### src/rtl/fetch_stage.sv
// fetch_stage: PC + imem req/ack fetch into a 2-entry {bundle, pc} FIFO feeding IF/ID; EX redirects flush and drop wrong-path fetches.
// ack -> if_valid one cycle later; stall holds the head; FETCH_PERF_EN adds perf_bundles/perf_starve counters.
module fetch_stage #(
  parameter logic [31:0] RESET_PC = 32'h0000_0000
) (
  input  logic        clk,
  input  logic        reset,
  input  logic        stall,
  input  logic        redirect,
  input  logic [31:0] redirect_pc,
  output logic        imem_req,
  output logic [31:0] imem_addr,
  input  logic        imem_ack,
  input  logic [31:0] imem_rdata,
  output logic [31:0] instr2Word,
  output logic [31:0] if_pc,
  output logic        if_valid,
  output logic        IF_flush
`ifdef FETCH_PERF_EN
  ,
  output logic [31:0] perf_bundles,
  output logic [31:0] perf_starve
`endif
);

  localparam logic [31:0] PC_INIT = {RESET_PC[31:2], 2'b00};

  typedef enum logic {S_IDLE, S_WAIT} state_t;

  state_t      state_q, state_d;
  logic [31:0] pc_q, pc_d;
  logic [31:0] hold_q;
  logic        drop_q, drop_d;
  logic [1:0]  count_q, count_nxt;
  logic        rd_ptr_q, wr_ptr_q;
  logic [31:0] fifo_bun_q [2];
  logic [31:0] fifo_pc_q  [2];
  logic        push, pop;

  assign if_valid   = (count_q != 2'd0);
  assign pop        = if_valid && !stall && !redirect;
  assign push       = (state_q == S_WAIT) && imem_ack && !drop_q && !redirect;
  assign count_nxt  = count_q + {1'b0, push} - {1'b0, pop};
  assign imem_req   = (state_q == S_WAIT);
  // While a wrong-path fetch is still outstanding, keep presenting its address.
  assign imem_addr  = drop_q ? hold_q : pc_q;
  assign instr2Word = if_valid ? fifo_bun_q[rd_ptr_q] : 32'h0;
  assign if_pc      = if_valid ? fifo_pc_q[rd_ptr_q] : 32'h0;
  assign IF_flush   = redirect;

  always_comb begin
    state_d = state_q;
    pc_d    = pc_q;
    drop_d  = drop_q;
    if (redirect) begin
      pc_d    = {redirect_pc[31:2], 2'b00};
      state_d = S_WAIT;
      if (state_q == S_WAIT) drop_d = !imem_ack;
    end else begin
      case (state_q)
        S_IDLE: begin
          if (count_nxt < 2'd2 || drop_q) state_d = S_WAIT;
        end
        S_WAIT: begin
          if (imem_ack) begin
            if (drop_q) begin
              drop_d = 1'b0;
            end else begin
              pc_d = pc_q + 32'd4;
              // Only re-request when the FIFO can still take the response.
              if (count_nxt == 2'd2) state_d = S_IDLE;
            end
          end
        end
        default: state_d = S_IDLE;
      endcase
    end
  end

  always_ff @(posedge clk or negedge reset) begin
    if (!reset) begin
      state_q <= S_IDLE;
      pc_q    <= PC_INIT;
      drop_q  <= 1'b0;
      hold_q  <= PC_INIT;
    end else begin
      state_q <= state_d;
      pc_q    <= pc_d;
      drop_q  <= drop_d;
      if (redirect && state_q == S_WAIT && !imem_ack && !drop_q) hold_q <= pc_q;
    end
  end

  always_ff @(posedge clk or negedge reset) begin
    if (!reset) begin
      count_q       <= 2'd0;
      rd_ptr_q      <= 1'b0;
      wr_ptr_q      <= 1'b0;
      fifo_bun_q[0] <= 32'h0;
      fifo_bun_q[1] <= 32'h0;
      fifo_pc_q[0]  <= 32'h0;
      fifo_pc_q[1]  <= 32'h0;
    end else if (redirect) begin
      count_q  <= 2'd0;
      rd_ptr_q <= 1'b0;
      wr_ptr_q <= 1'b0;
    end else begin
      if (push) begin
        fifo_bun_q[wr_ptr_q] <= imem_rdata;
        fifo_pc_q[wr_ptr_q]  <= pc_q;
        wr_ptr_q             <= !wr_ptr_q;
      end
      if (pop) rd_ptr_q <= !rd_ptr_q;
      count_q <= count_nxt;
    end
  end

`ifdef FETCH_PERF_EN
  always_ff @(posedge clk or negedge reset) begin
    if (!reset) begin
      perf_bundles <= 32'h0;
      perf_starve  <= 32'h0;
    end else begin
      if (pop) perf_bundles <= perf_bundles + 32'd1;
      if (!stall && !redirect && !if_valid) perf_starve <= perf_starve + 32'd1;
    end
  end
`endif

endmodule

### config.mk
export PLATFORM = ihp-sg13g2
export DESIGN_NAME = fetch_stage
export DESIGN_NICKNAME = d
export VERILOG_FILES = /design/src/rtl/fetch_stage.sv
export SDC_FILE = /design/constraint.sdc
export NUM_CORES = 1
export LEC_CHECK = 0
export ABC_AREA = 1
export BUFFER_PORTS_ARGS = -buffer_cell sg13g2_buf_2
export CORE_ASPECT_RATIO = 0.7
export CORE_MARGIN = 22
export CORE_UTILIZATION = 50
export CTS_BUF_LIST = sg13g2_buf_4
export DETAILED_ROUTE_END_ITERATION = 10
export GPL_TIMING_DRIVEN = 0
export PLACE_DENSITY_LB_ADDON = 0.3
export SYNTH_ARGS = -nofsm -noshare
export SYNTH_HDL_FRONTEND = slang
export SYNTH_SLANG_ARGS = --single-unit
export TNS_END_PERCENT = 10
### constraint.sdc
create_clock -name clk -period 2.95 [get_ports clk]
set_clock_uncertainty 0.1 [all_clocks]
set_input_delay 0.4425 -clock clk [delete_from_list [all_inputs] [get_ports clk]]
set_output_delay 0.4425 -clock clk [all_outputs]
set_load 0.01 [all_outputs]
==> results.env, run 1 <==
INITIAL_CORE_UTIL_PCT=50.3
SLEW-LIMIT-HEADROOM_PCT=82.8
HOLD_PATH.CLASS='input pin to flop'
SYN_AREA_PER_CELL_SQ_UM=15.0
DRV_FANOUT=1
ROUTED_WL_MICRONS=40800
WORSTMARGINPINSLEW_NS=0.430
SYNTH.MUX.AREA_FRACTION_PCT=0
MULTI_INPUT_COMB_AREA_SQ_UM=5800
TOTAL_ROUTING_USAGE_REPORTED_BY_GLOBAL_ROUTING_PCT=10.4
TRITONCTS='done'
SYNTH_AREA_SQ_UM=16500
CTS_MAX_LEVEL=5
SYNTH_CELL_TYPES=23
IO_PINS=168
WORST_SKEW_PAIR_LATENCY_NS=0.40
SYNTH_SEQ_CELLS=190
VDD_DROP_MAX_V=0.00426
DETAILED_PLACE.AREA_SQ_UM=18700
CTS.SINKS=190
DPL.HPWL_MICRONS=32600
FINAL_WEIGHTED_CONGESTION_IN_ROUTABILITY_DRIVEN_PLACEMENT=0.538
CTS_REPAIR_RESIZE_COUNT=0
HOLDBUFCOUNTCTS=0
SYNTH_COMPOUND_AREA_SHARE_PCT=18.4
CLK_PIN_SLEW_NS=0.05
POWER.STATIC_LEAKAGE_nW=918
TRITONCTS.NUM_BUFFERS=49
FLOORPLAN.DIE.HEIGHT_MICRONS=196
WORSTSETUPPATHTYPE='flop to flop'
LAYOUT.NETS=1492
TIMING.CRITICAL_PATH.REQUIRED_NS=3.13
NETLIST_INSTANCES=1101
FINAL_CORE_UTILIZATION_PCT=59.5
MAX_CAP_VIOL_COUNT=0
PORT-BUFFER-COUNT=160
MAIN_COMBINATIONAL_CELL_FAMILY_BY_AREA_AFTER_SYNTHESIS='compound AO/OA/AOI/OAI gates'
INITIAL_ANTENNA_VIOLATION_COUNT=0
ANTENNA_CELLS=0
CRITICAL_PATH.STARTPOINT_TYPE='flop'
REGAREA_SQ_UM=9310
SEQUENTIAL_TO_TOTAL_AREA_SHARE_FROM_YOSYS_STAT_PCT=56.4
ANTENNA_LEFT=0
TIMING.FINAL.SETUP_VIOLATIONS=0
CTS-ROOT-BUF='buf_4'
RUN_STATUS='finished, violations left'
CTS_BUFFER_DEPTH=3
PATH_MAX_FANOUT=5
DRIVE_ABOVE_1_SHARE_PCT=15.9
TOTAL_VIAS_IN_THE_FINAL_ROUTE=8433
WIRE_LENGTH_OF_THE_FIRST_GLOBAL_ROUTING_PASS_MICRONS=61300
CP.ARRIVAL_NS=2.97
SYNTH.YOSYS.WARNINGS=1
POST-ROUTE-DRC-COUNT=0
LAYOUT_COMMONEST_CELL='nand2_1'
PIN_COUNT_OF_THE_BIGGEST_NET_ENTERING_GLOBAL_ROUTING=17
DIE-AREA_SQ_UM=51200
SYNTH_SIMPLE_GATE_AREA_SHARE_PCT=16.2
WL_PER_CELL_MICRONS=28.7
POWER_DENSITY_OVER_CELL_AREA_nW_PER_UM2=345
NUM_ROWS=40
FILLER_CELL_COUNT=1827
TIMING.FINAL.CRIT_PERIOD_NS=2.79
FINALMAXSLEWVIOLATIONS=0
VIA_COUNT_OF_THE_FIRST_GLOBAL_ROUTING_PASS=8817
ROUTE.DETAILED.VIAS_PER_INST=5.93
MOSTFREQUENTLAYOUTCELLS='nand2_1 (259), o21ai_1 (254), dfrbpq_1 (190), buf_1 (182), buf_2 (160)'
VIOLATIONS='max-fanout violations'
FMAX_MHz=358
FINAL_AREA_SQ_UM=19500
SYNTH_XOR_AREA_SHARE_PCT=0.527
NUM_TAP_CELLS=0
DRT_ITER0_DRC=417
POSTCTSSETUPREPAIRBUFS=0
TIMING.CRITICAL_PATH.TO_TYPE='flop'
DRT_PRE_ANTENNA_ITERS=5
COREAREA_SQ_UM=32800
FINAL_MIN_PERIOD_OVER_CLOCK_PERIOD_PCT=94.6
DIE_W_MICRONS=261
GRT_OVERFLOW_TOTAL=0
LAYOUT-AREA-OVERHEAD-VS-SYNTH_PCT=18.2
R2R_SLACK_NS=0.16
TIMING.FINAL.HOLD_VIOLATIONS=0
## through the flow
step	hold slack (ns)	total power, W	TNS [ns]	instances	worst slack [ns]
floorplan	0.168	0.00506	0	1104	0.661
global placement	0.177	0.00546	-25.03	1264	-0.171
detailed placement	0.181	0.00554	0	1368	0.0208
CTS	0.0865	0.00673	0	1419	0.00389
global route	0.0584	0.00700	-0.00762	1423	-0.00762
finish	0.109	0.00674	0	1423	0.159
## logic make-up after synthesis
kind of cell           after synthesis
buffers and inverters              228
XOR/XNOR                             6
AND/OR/NAND/NOR                    343
AO/OA/AOI/OAI                      333
flip-flops                         190
other                                1
## area by class of cell
cell class              count  share of cell area (%)
plain buffers              79                    2.97
clock buffers              49                    3.64
clock inverters             2                  0.0558
inverters                 149                    4.17
multi-input cells         682                    29.7
flip-flops and latches    190                    47.7
tie cells                   4                   0.149
repair buffers            268                    11.6
## per-layer routing
metal	wire (microns)	share of wire, %	global-route usage [%]	vias to the layer above
Metal5	8	0.020	0	-
Metal4	821	2.0	0.162	2
Metal3	20500	50	19.0	143
Metal2	19400	48	22.6	3944
Metal1	-	-	-	4344
## final timing paths
check | startpoint | to | cells after the start
max in group asynchronous | reset | fifo_bun_q[48] | 5
min in group asynchronous | reset | pc_q[27] | 3
setup reg to reg | pc_q[3] | pc_q[31] | 22
hold / removal | redirect_pc[11] | pc_q[11] | 3
setup / recovery | pc_q[3] | pc_q[31] | 22
hold reg to reg | fifo_bun_q[4] | fifo_bun_q[4] | 2
## registers in the layout, summed over array words and instances, names as in the netlist
| name | count |
|---|---|
| fifo_bun_q | 64 |
| fifo_pc_q | 60 |
| hold_q | 30 |
| pc_q | 30 |
| count_q | 2 |
| drop_q | 1 |
| imem_req | 1 |
| rd_ptr_q | 1 |
| wr_ptr_q | 1 |
## worst max-delay path, stage by stage, from the launching register on
cell and delay, ns:
dfrbpq_1 0.22, nand2_2 0.12, nor3_2 0.14, nand4_1 0.16, buf_4 0.11, nor3_2 0.10, nand4_1 0.16, buf_4 0.12
nor3_2 0.11, nand4_1 0.15, buf_4 0.12, nor3_2 0.12, nand3_1 0.12, buf_4 0.10, nor3_2 0.10, nand3_1 0.09
buf_4 0.11, nor3_2 0.13, nand2_2 0.09, nand2_2 0.04, nand3_1 0.06, nand2_1 0.05, nand2_2 0.04
## cell usage after synthesis, drive strengths merged
| library cell | count | area share, % |
|---|---|---|
| a21o | 2 | 0.15 |
| a21oi | 74 | 4.1 |
| a22oi | 3 | 0.20 |
| and2 | 1 | 0.055 |
| buf | 79 | 3.5 |
| dfrbpq | 190 | 56 |
| inv | 149 | 4.9 |
| nand2 | 263 | 12 |
| nand2b | 1 | 0.055 |
| nand3 | 48 | 2.6 |
| nand3b | 1 | 0.077 |
| nand4 | 6 | 0.40 |
| nor2 | 15 | 0.66 |
| nor2b | 1 | 0.055 |
| nor3 | 7 | 0.65 |
| o21ai | 254 | 14 |
| tielo | 1 | 0.044 |
| xnor2 | 5 | 0.44 |
| xor2 | 1 | 0.088 |
## report_power, final
group | total [W] | switching, W | internal, W
clock | 0.00123 | 0.000623 | 0.000611
sequential | 0.00447 | 0.000199 | 0.00427
combinational | 0.00104 | 0.000650 | 0.000385
total | 0.00674 | 0.00147 | 0.00527
No activity file was read; power rests on OpenSTA's default activity.
==> run 2: changes to the inputs <==
==> constraint.sdc (replaced) <==
create_clock -name clk -period 2.95 [get_ports clk]
set_clock_uncertainty 0.1 [all_clocks]
set_input_delay 0.1475 -clock clk [delete_from_list [all_inputs] [get_ports clk]]
set_output_delay 0.1475 -clock clk [all_outputs]
set_load 0.01 [all_outputs]
==> results.env, run 2 (synthesis results as in run 1) <==
DIE_W_MICRONS=261  # unchanged
FINALMAXSLEWVIOLATIONS=0  # unchanged
LARGEST_REGISTER_FFS=64  # unchanged
MAX_CAP_VIOL_COUNT=0  # unchanged
HOLD_PATH.CLASS='input pin to flop'
PATH_MAX_FANOUT=5  # unchanged
DIE-AREA_SQ_UM=51200  # unchanged
TOTAL_VIAS_IN_THE_FINAL_ROUTE=8677  # +2.9%
FINAL_MIN_PERIOD_OVER_CLOCK_PERIOD_PCT=94.7  # about the same
TIMING.FINAL.SETUP_VIOLATIONS=0  # unchanged
CRITICAL_PATH.STARTPOINT_TYPE='flop'
INITIAL_ANTENNA_VIOLATION_COUNT=0  # unchanged
FILLER_CELL_COUNT=1741  # -4.7%
MAX_USED_LAYER='Metal4'
TIMING.CRITICAL_PATH.TO_TYPE='flop'
WORSTSETUPPATHTYPE='flop to flop'
TRITONCTS.NUM_BUFFERS=49  # unchanged
IO_PINS=168  # unchanged
LAYOUT-AREA-OVERHEAD-VS-SYNTH_PCT=24.6
COREAREA_SQ_UM=32800  # unchanged
WIRELENGTH_METAL2_MICRONS=20200  # +3.7%
DPL.HPWL_MICRONS=32600  # unchanged
CP.ARRIVAL_NS=2.97  # about the same
TIMING.FINAL.CRIT_PERIOD_NS=2.79  # +0.00223 ns
FINAL_WEIGHTED_CONGESTION_IN_ROUTABILITY_DRIVEN_PLACEMENT=0.538  # unchanged
POWER_DENSITY_OVER_CELL_AREA_nW_PER_UM2=330  # -4.4%
WL_PER_CELL_MICRONS=28.0  # -2.3%
GRT_OVERFLOW_TOTAL=0  # unchanged
TIMING.FINAL.HOLD_VIOLATIONS=0  # unchanged
LAYOUT_COMMONEST_CELL='nand2_1'
FINAL_CORE_UTILIZATION_PCT=62.7  # +3.2 points
NUM_ROWS=40  # unchanged
WIRE_LENGTH_OF_THE_FIRST_GLOBAL_ROUTING_PASS_MICRONS=63100  # +2.9%
LAYOUT_TOP_REGISTERS='fifo_bun_q x64, fifo_pc_q x60'
PIN_COUNT_OF_THE_BIGGEST_NET_ENTERING_GLOBAL_ROUTING=17  # unchanged
ANTENNA_LEFT=0  # unchanged
TRITONCTS='done'
ROUTE.DETAILED.VIAS_PER_INST=5.83  # -1.6%
CTS_REPAIR_RESIZE_COUNT=0  # unchanged
CTS_BUFFER_DEPTH=3  # unchanged
WORST_SKEW_PAIR_LATENCY_NS=0.39  # about the same
NUM_TAP_CELLS=0  # unchanged
RUN_STATUS='finished, violations left'
SETUP-TNS-FINAL_NS=0  # unchanged
ANTENNA_CELLS=0  # unchanged
DRIVE_ABOVE_1_SHARE_PCT=15.2  # -0.69 points
MOSTFREQUENTLAYOUTCELLS='nand2_1 (259), o21ai_1 (254), dfrbpq_1 (190), buf_1 (182), buf_2 (160)'
LAYOUT.NETS=1557  # +4.4%
POWER.STATIC_LEAKAGE_nW=878  # -4.4%
TIMING.CRITICAL_PATH.REQUIRED_NS=3.13  # about the same
FMAX_MHz=358  # about the same
CTS_MAX_LEVEL=5  # unchanged
INITIAL_CORE_UTIL_PCT=50.3  # unchanged
VIA_COUNT_OF_THE_FIRST_GLOBAL_ROUTING_PASS=9087  # +3.1%
TOTAL_ROUTING_USAGE_REPORTED_BY_GLOBAL_ROUTING_PCT=10.6  # +0.27 points
CTS.SINKS=190  # unchanged
DRT_PRE_ANTENNA_ITERS=4  # -1
FLOORPLAN.DIE.HEIGHT_MICRONS=196  # unchanged
VIOLATIONS='max-fanout violations'
VDD_DROP_MAX_V=0.00455  # +6.7%
TOP_REGISTER='fifo_bun_q'
PORT-BUFFER-COUNT=160  # unchanged
SLEW-LIMIT-HEADROOM_PCT=83.5  # +0.71 points
WORSTMARGINPINSLEW_NS=0.413  # -0.0177 ns
DETAILROUTE.WIRELENGTH.METAL4_MICRONS=858  # +4.5%
POST-ROUTE-DRC-COUNT=0  # unchanged
DRV_FANOUT=1  # unchanged
WL_METAL3_MICRONS=20700  # +0.75%
CTS-ROOT-BUF='buf_4'
DRT_ITER0_DRC=393  # -5.8%
ROUTED_WL_MICRONS=41700  # +2.2%
CLK_PIN_SLEW_NS=0.05  # about the same
-- run 2: changes by cell type in the layout (fill, tap and decap cells not counted), sizes merged --
cell	before	now
dlygate4sd3	0	65
-- run 2: stage by stage --
step	total power (W)	hold slack (ns)	setup slack, ns	cells	instance area, sq um
after floorplan	0.00506	0.128	0.661	1104	16500
after global placement	0.00546	0.177	0.121	1264	18000
after detailed placement	0.00554	0.181	0.0208	1368	18700
after CTS	0.00678	0.0182	0.00389	1484	20500
after global routing	0.00706	0.0296	-0.0488	1488	20600
final	0.00679	0.0465	0.156	1488	20600
-- run 2: routing by layer --
metal	vias up	GRT usage (%)
Metal1	4475	-
Metal2	4063	23.5
Metal3	139	19.2
Metal4	0	0.162
Metal5	-	0
-- run 2: report_power, final --
| part | switching [W] | internal, W |
|---|---|---|
| sequential | 0.000200 | 0.00427 |
| clock | 0.000621 | 0.000610 |
| combinational | 0.000660 | 0.000431 |
-- run 2: final timing paths --
check / endpoint / slack (ns) / cells past startpoint / from
setup reg to reg: pc_q[31] / 0.16 / 22 / pc_q[3]
hold reg to reg: hold_q[24] / 0.19 / 2 / hold_q[24]
setup / recovery: pc_q[31] / 0.16 / 22 / pc_q[3]
min in group asynchronous: pc_q[27] / 0.22 / 3 / reset
hold / removal: wr_ptr_q / 0.05 / 5 / redirect
max in group asynchronous: fifo_bun_q[48] / 1.97 / 5 / reset
-- run 2: cell type report --
cell class	count	area, sq um	share of cell area, %
clock inverters	2	10.9	0.0529
flip-flops and latches	190	9310	45.2
clock buffers	49	711	3.46
tie cells	4	29.0	0.141
inverters	149	815	3.96
plain buffers	79	581	2.82
repair buffers	333	3330	16.2
multi-input cells	682	5800	28.2
-- run 2: what timing repair did --
item | 4_1_cts | 5_1_grt
endpoints found under the hold margin | 97 | 0
setup buffers | 0 | 4
setup endpoints to repair | 0 | 5
hold buffers | 65 | 0
-- run 2: critical path, stage by stage (launching register included) --
cell and delay (ns):
dfrbpq_1 0.22, nand2_2 0.13, nor3_2 0.14, nand4_1 0.16, buf_4 0.11, nor3_2 0.10, nand4_1 0.16, buf_4 0.13
nor3_2 0.11, nand4_1 0.14, buf_4 0.12, nor3_2 0.12, nand3_1 0.12, buf_4 0.10, nor3_2 0.10, nand3_1 0.09
buf_4 0.11, nor3_2 0.13, nand2_2 0.09, nand2_2 0.04, nand3_1 0.06, nand2_1 0.05, nand2_2 0.04
==> run 3: changes to the inputs <==
CAP_MARGIN = 5   (was unset)
MAX_ROUTING_LAYER = Metal4   (was unset)
==> results.env, run 3 (synthesis results as in run 1) <==
TOTAL_ROUTING_USAGE_REPORTED_BY_GLOBAL_ROUTING_PCT=14.8  # +4.1 points
LARGEST_REGISTER_FFS=64  # unchanged
CTS_MAX_LEVEL=5  # unchanged
POWER.STATIC_LEAKAGE_nW=878  # unchanged
ROUTED_WL_MICRONS=41700  # about the same
TRITONCTS.NUM_BUFFERS=49  # unchanged
POWER_DENSITY_OVER_CELL_AREA_nW_PER_UM2=330  # about the same
POST-ROUTE-DRC-COUNT=0  # unchanged
TIMING.CRITICAL_PATH.SLOWEST_STAGE_CELL='dfrbpq_1'
FINAL_WEIGHTED_CONGESTION_IN_ROUTABILITY_DRIVEN_PLACEMENT=0.669  # +24%
P_SW_SHARE_PCT=21.8  # about the same
LAYOUT_COMMONEST_CELL='nand2_1'
FINAL_MIN_PERIOD_OVER_CLOCK_PERIOD_PCT=94.6  # about the same
CLK_PIN_SLEW_NS=0.05  # about the same
COREAREA_SQ_UM=32800  # unchanged
CTS.SINKS=190  # unchanged
PRE_CTS_SLACK_NS=0.0208  # unchanged
PIN_COUNT_OF_THE_BIGGEST_NET_ENTERING_GLOBAL_ROUTING=17  # unchanged
INITIAL_ANTENNA_VIOLATION_COUNT=0  # unchanged
TIMING.FINAL.CRIT_PERIOD_NS=2.79  # -0.00170 ns
ROUTE.DETAILED.VIAS_PER_INST=5.83  # about the same
WIRE_LENGTH_OF_THE_FIRST_GLOBAL_ROUTING_PASS_MICRONS=63200  # +0.27%
FILLER_CELL_COUNT=1741  # unchanged
WL_PER_CELL_MICRONS=28.1  # about the same
LAYOUT_TOP_REGISTERS='fifo_bun_q x64, fifo_pc_q x60'
FINALMAXSLEWVIOLATIONS=0  # unchanged
SLEW-LIMIT-HEADROOM_PCT=83.1  # -0.42 points
INTPOWER_W=0.00531  # about the same
COMB_POWER_SHARE_PCT=16.0  # about the same
LAYOUT-AREA-OVERHEAD-VS-SYNTH_PCT=24.6  # unchanged
PATH_MAX_FANOUT=5  # unchanged
HOLD_PATH.CLASS='input pin to flop'
WORSTSETUPPATHTYPE='flop to flop'
PATH_CELLS='nand2_2 > nor3_2 > nand4_1 > buf_4 > nor3_2 > nand4_1 > buf_4 > nor3_2 > nand4_1 > buf_4 > nor3_2 > nand3_1 > buf_4 > nor3_2 > nand3_1 > buf_4 > nor3_2 > nand2_2 > nand2_2 > nand3_1 > nand2_1 > nand2_2'
SHARE_SEQ_OF_TOTAL_POWER_PCT=65.8  # about the same
CP.ARRIVAL_NS=2.97  # about the same
FMAX_MHz=358  # about the same
TIMING.FINAL.HOLD_VIOLATIONS=0  # unchanged
NUM_ROWS=40  # unchanged
VIA_COUNT_OF_THE_FIRST_GLOBAL_ROUTING_PASS=9124  # +0.41%
FLOORPLAN.DIE.HEIGHT_MICRONS=196  # unchanged
TRITONCTS='done'
TIMING.FINAL.SETUP_VIOLATIONS=0  # unchanged
WORST_SKEW_PAIR_LATENCY_NS=0.40  # about the same
FIN_WS_NS=0.158  # +0.00170 ns
CTS_BUFFER_DEPTH=3  # unchanged
PLACEDCELLCOUNT=1368  # unchanged
LAYOUT.NETS=1557  # unchanged
CTS-ROOT-BUF='buf_4'
ANTENNA_CELLS=0  # unchanged
CTS_REPAIR_RESIZE_COUNT=0  # unchanged
MAX_STAGE_DELAY_NS=0.22  # about the same
DRT_PRE_ANTENNA_ITERS=5  # +1
IO_PINS=168  # unchanged
INITIAL_CORE_UTIL_PCT=50.3  # unchanged
TIMING.CRITICAL_PATH.TO_TYPE='flop'
MOSTFREQUENTLAYOUTCELLS='nand2_1 (259), o21ai_1 (254), dfrbpq_1 (190), buf_1 (182), buf_2 (160)'
NUM_TAP_CELLS=0  # unchanged
DPL.HPWL_MICRONS=32600  # unchanged
TOTAL_VIAS_IN_THE_FINAL_ROUTE=8675  # -0.023%
DRV_FANOUT=1  # unchanged
TOP_REGISTER='fifo_bun_q'
PORT-BUFFER-COUNT=160  # unchanged
DRIVE_ABOVE_1_SHARE_PCT=15.2  # unchanged
MAX_CAP_VIOL_COUNT=0  # unchanged
VIOLATIONS='max-fanout violations'
DIE_W_MICRONS=261  # unchanged
TIMING.CRITICAL_PATH.REQUIRED_NS=3.13  # about the same
RUN_STATUS='finished, violations left'
POWER.TOTAL_W=0.00679  # about the same
POWER.SHARE.CLOCK_PCT=18.1  # about the same
SWITCHING_POWER_W=0.00148  # -0.10%
CRIT_PATH_FREQUENT_CELL='nor3_2'
GRT_OVERFLOW_TOTAL=0  # unchanged
CRITICAL_PATH.STARTPOINT_TYPE='flop'
WORSTMARGINPINSLEW_NS=0.423  # +0.0106 ns
DRT_ITER0_DRC=419  # +6.6%
LAYOUTNONFILLERINSTCOUNT=1488  # unchanged
ANTENNA_LEFT=0  # unchanged
DIE-AREA_SQ_UM=51200  # unchanged
VDD_DROP_MAX_V=0.00453  # -0.40%
-- run 3: power groups by stage --
stage                     Combinational (W)  Sequential, W  Clock (W)
after global placement             0.000947        0.00451          0
after detailed placement            0.00103        0.00451          0
final                               0.00109        0.00447    0.00123
after floorplan                    0.000599        0.00446          0
after global routing                0.00122        0.00451    0.00133
after CTS                           0.00109        0.00447    0.00122
-- run 3: final timing paths --
kind | slack, ns | from | cells past startpoint | to
min in group asynchronous | 0.20 | reset | 3 | pc_q[26]
worst max register to register | 0.16 | pc_q[3] | 22 | pc_q[31]
worst min register to register | 0.19 | fifo_pc_q[20] | 2 | fifo_pc_q[20]
worst min-delay path | 0.05 | redirect | 5 | wr_ptr_q
max in group asynchronous | 2.00 | reset | 5 | fifo_bun_q[48]
worst max-delay path | 0.16 | pc_q[3] | 22 | pc_q[31]
-- run 3: layout make-up --
type | count | area (sq um) | area share (%)
buffer | 79 | 581 | 2.82
sequential | 190 | 9310 | 45.2
clock buffer | 49 | 711 | 3.46
timing repair buffer | 333 | 3330 | 16.2
inverter | 149 | 815 | 3.96
clock inverter | 2 | 10.9 | 0.0529
multi-input combinational | 682 | 5800 | 28.2
tie | 4 | 29.0 | 0.141
-- run 3: through the flow --
step	instance area (sq um)	setup TNS, ns	utilization, %	hold WS [ns]
final	20600	0	62.7	0.0487
after global routing	20600	-0.0526	62.7	0.0281
after global placement	18000	0	54.8	0.177
after CTS	20500	0	62.6	0.0182
after floorplan	16500	0	-	0.128
after detailed placement	18700	0	57.1	0.181
-- run 3: layer usage --
| layer | routed length [microns] | vias to the layer above | track usage (%) | part of all wire, % |
|---|---|---|---|---|
| Metal2 | 20100 | 4033 | 23.6 | 48 |
| Metal4 | 993 | 0 | 0.162 | 2.4 |
| Metal5 | 0 | - | - | 0 |
| Metal3 | 20700 | 169 | 19.2 | 50 |
| Metal1 | - | 4473 | - | - |
-- run 3: worst max-delay path, delay by kind of cell (launching register included) --
family / cells / cell delay [ns]
AND/OR/NAND/NOR: 17 / 1.80
buffers and inverters: 5 / 0.56
flip-flops: 1 / 0.22
-- run 3: timing repair --
action | 4_1_cts | 5_1_grt
setup endpoints to repair | 0 | 5
endpoints found under the hold margin | 97 | 0
setup buffers | 0 | 4
hold buffers | 65 | 0
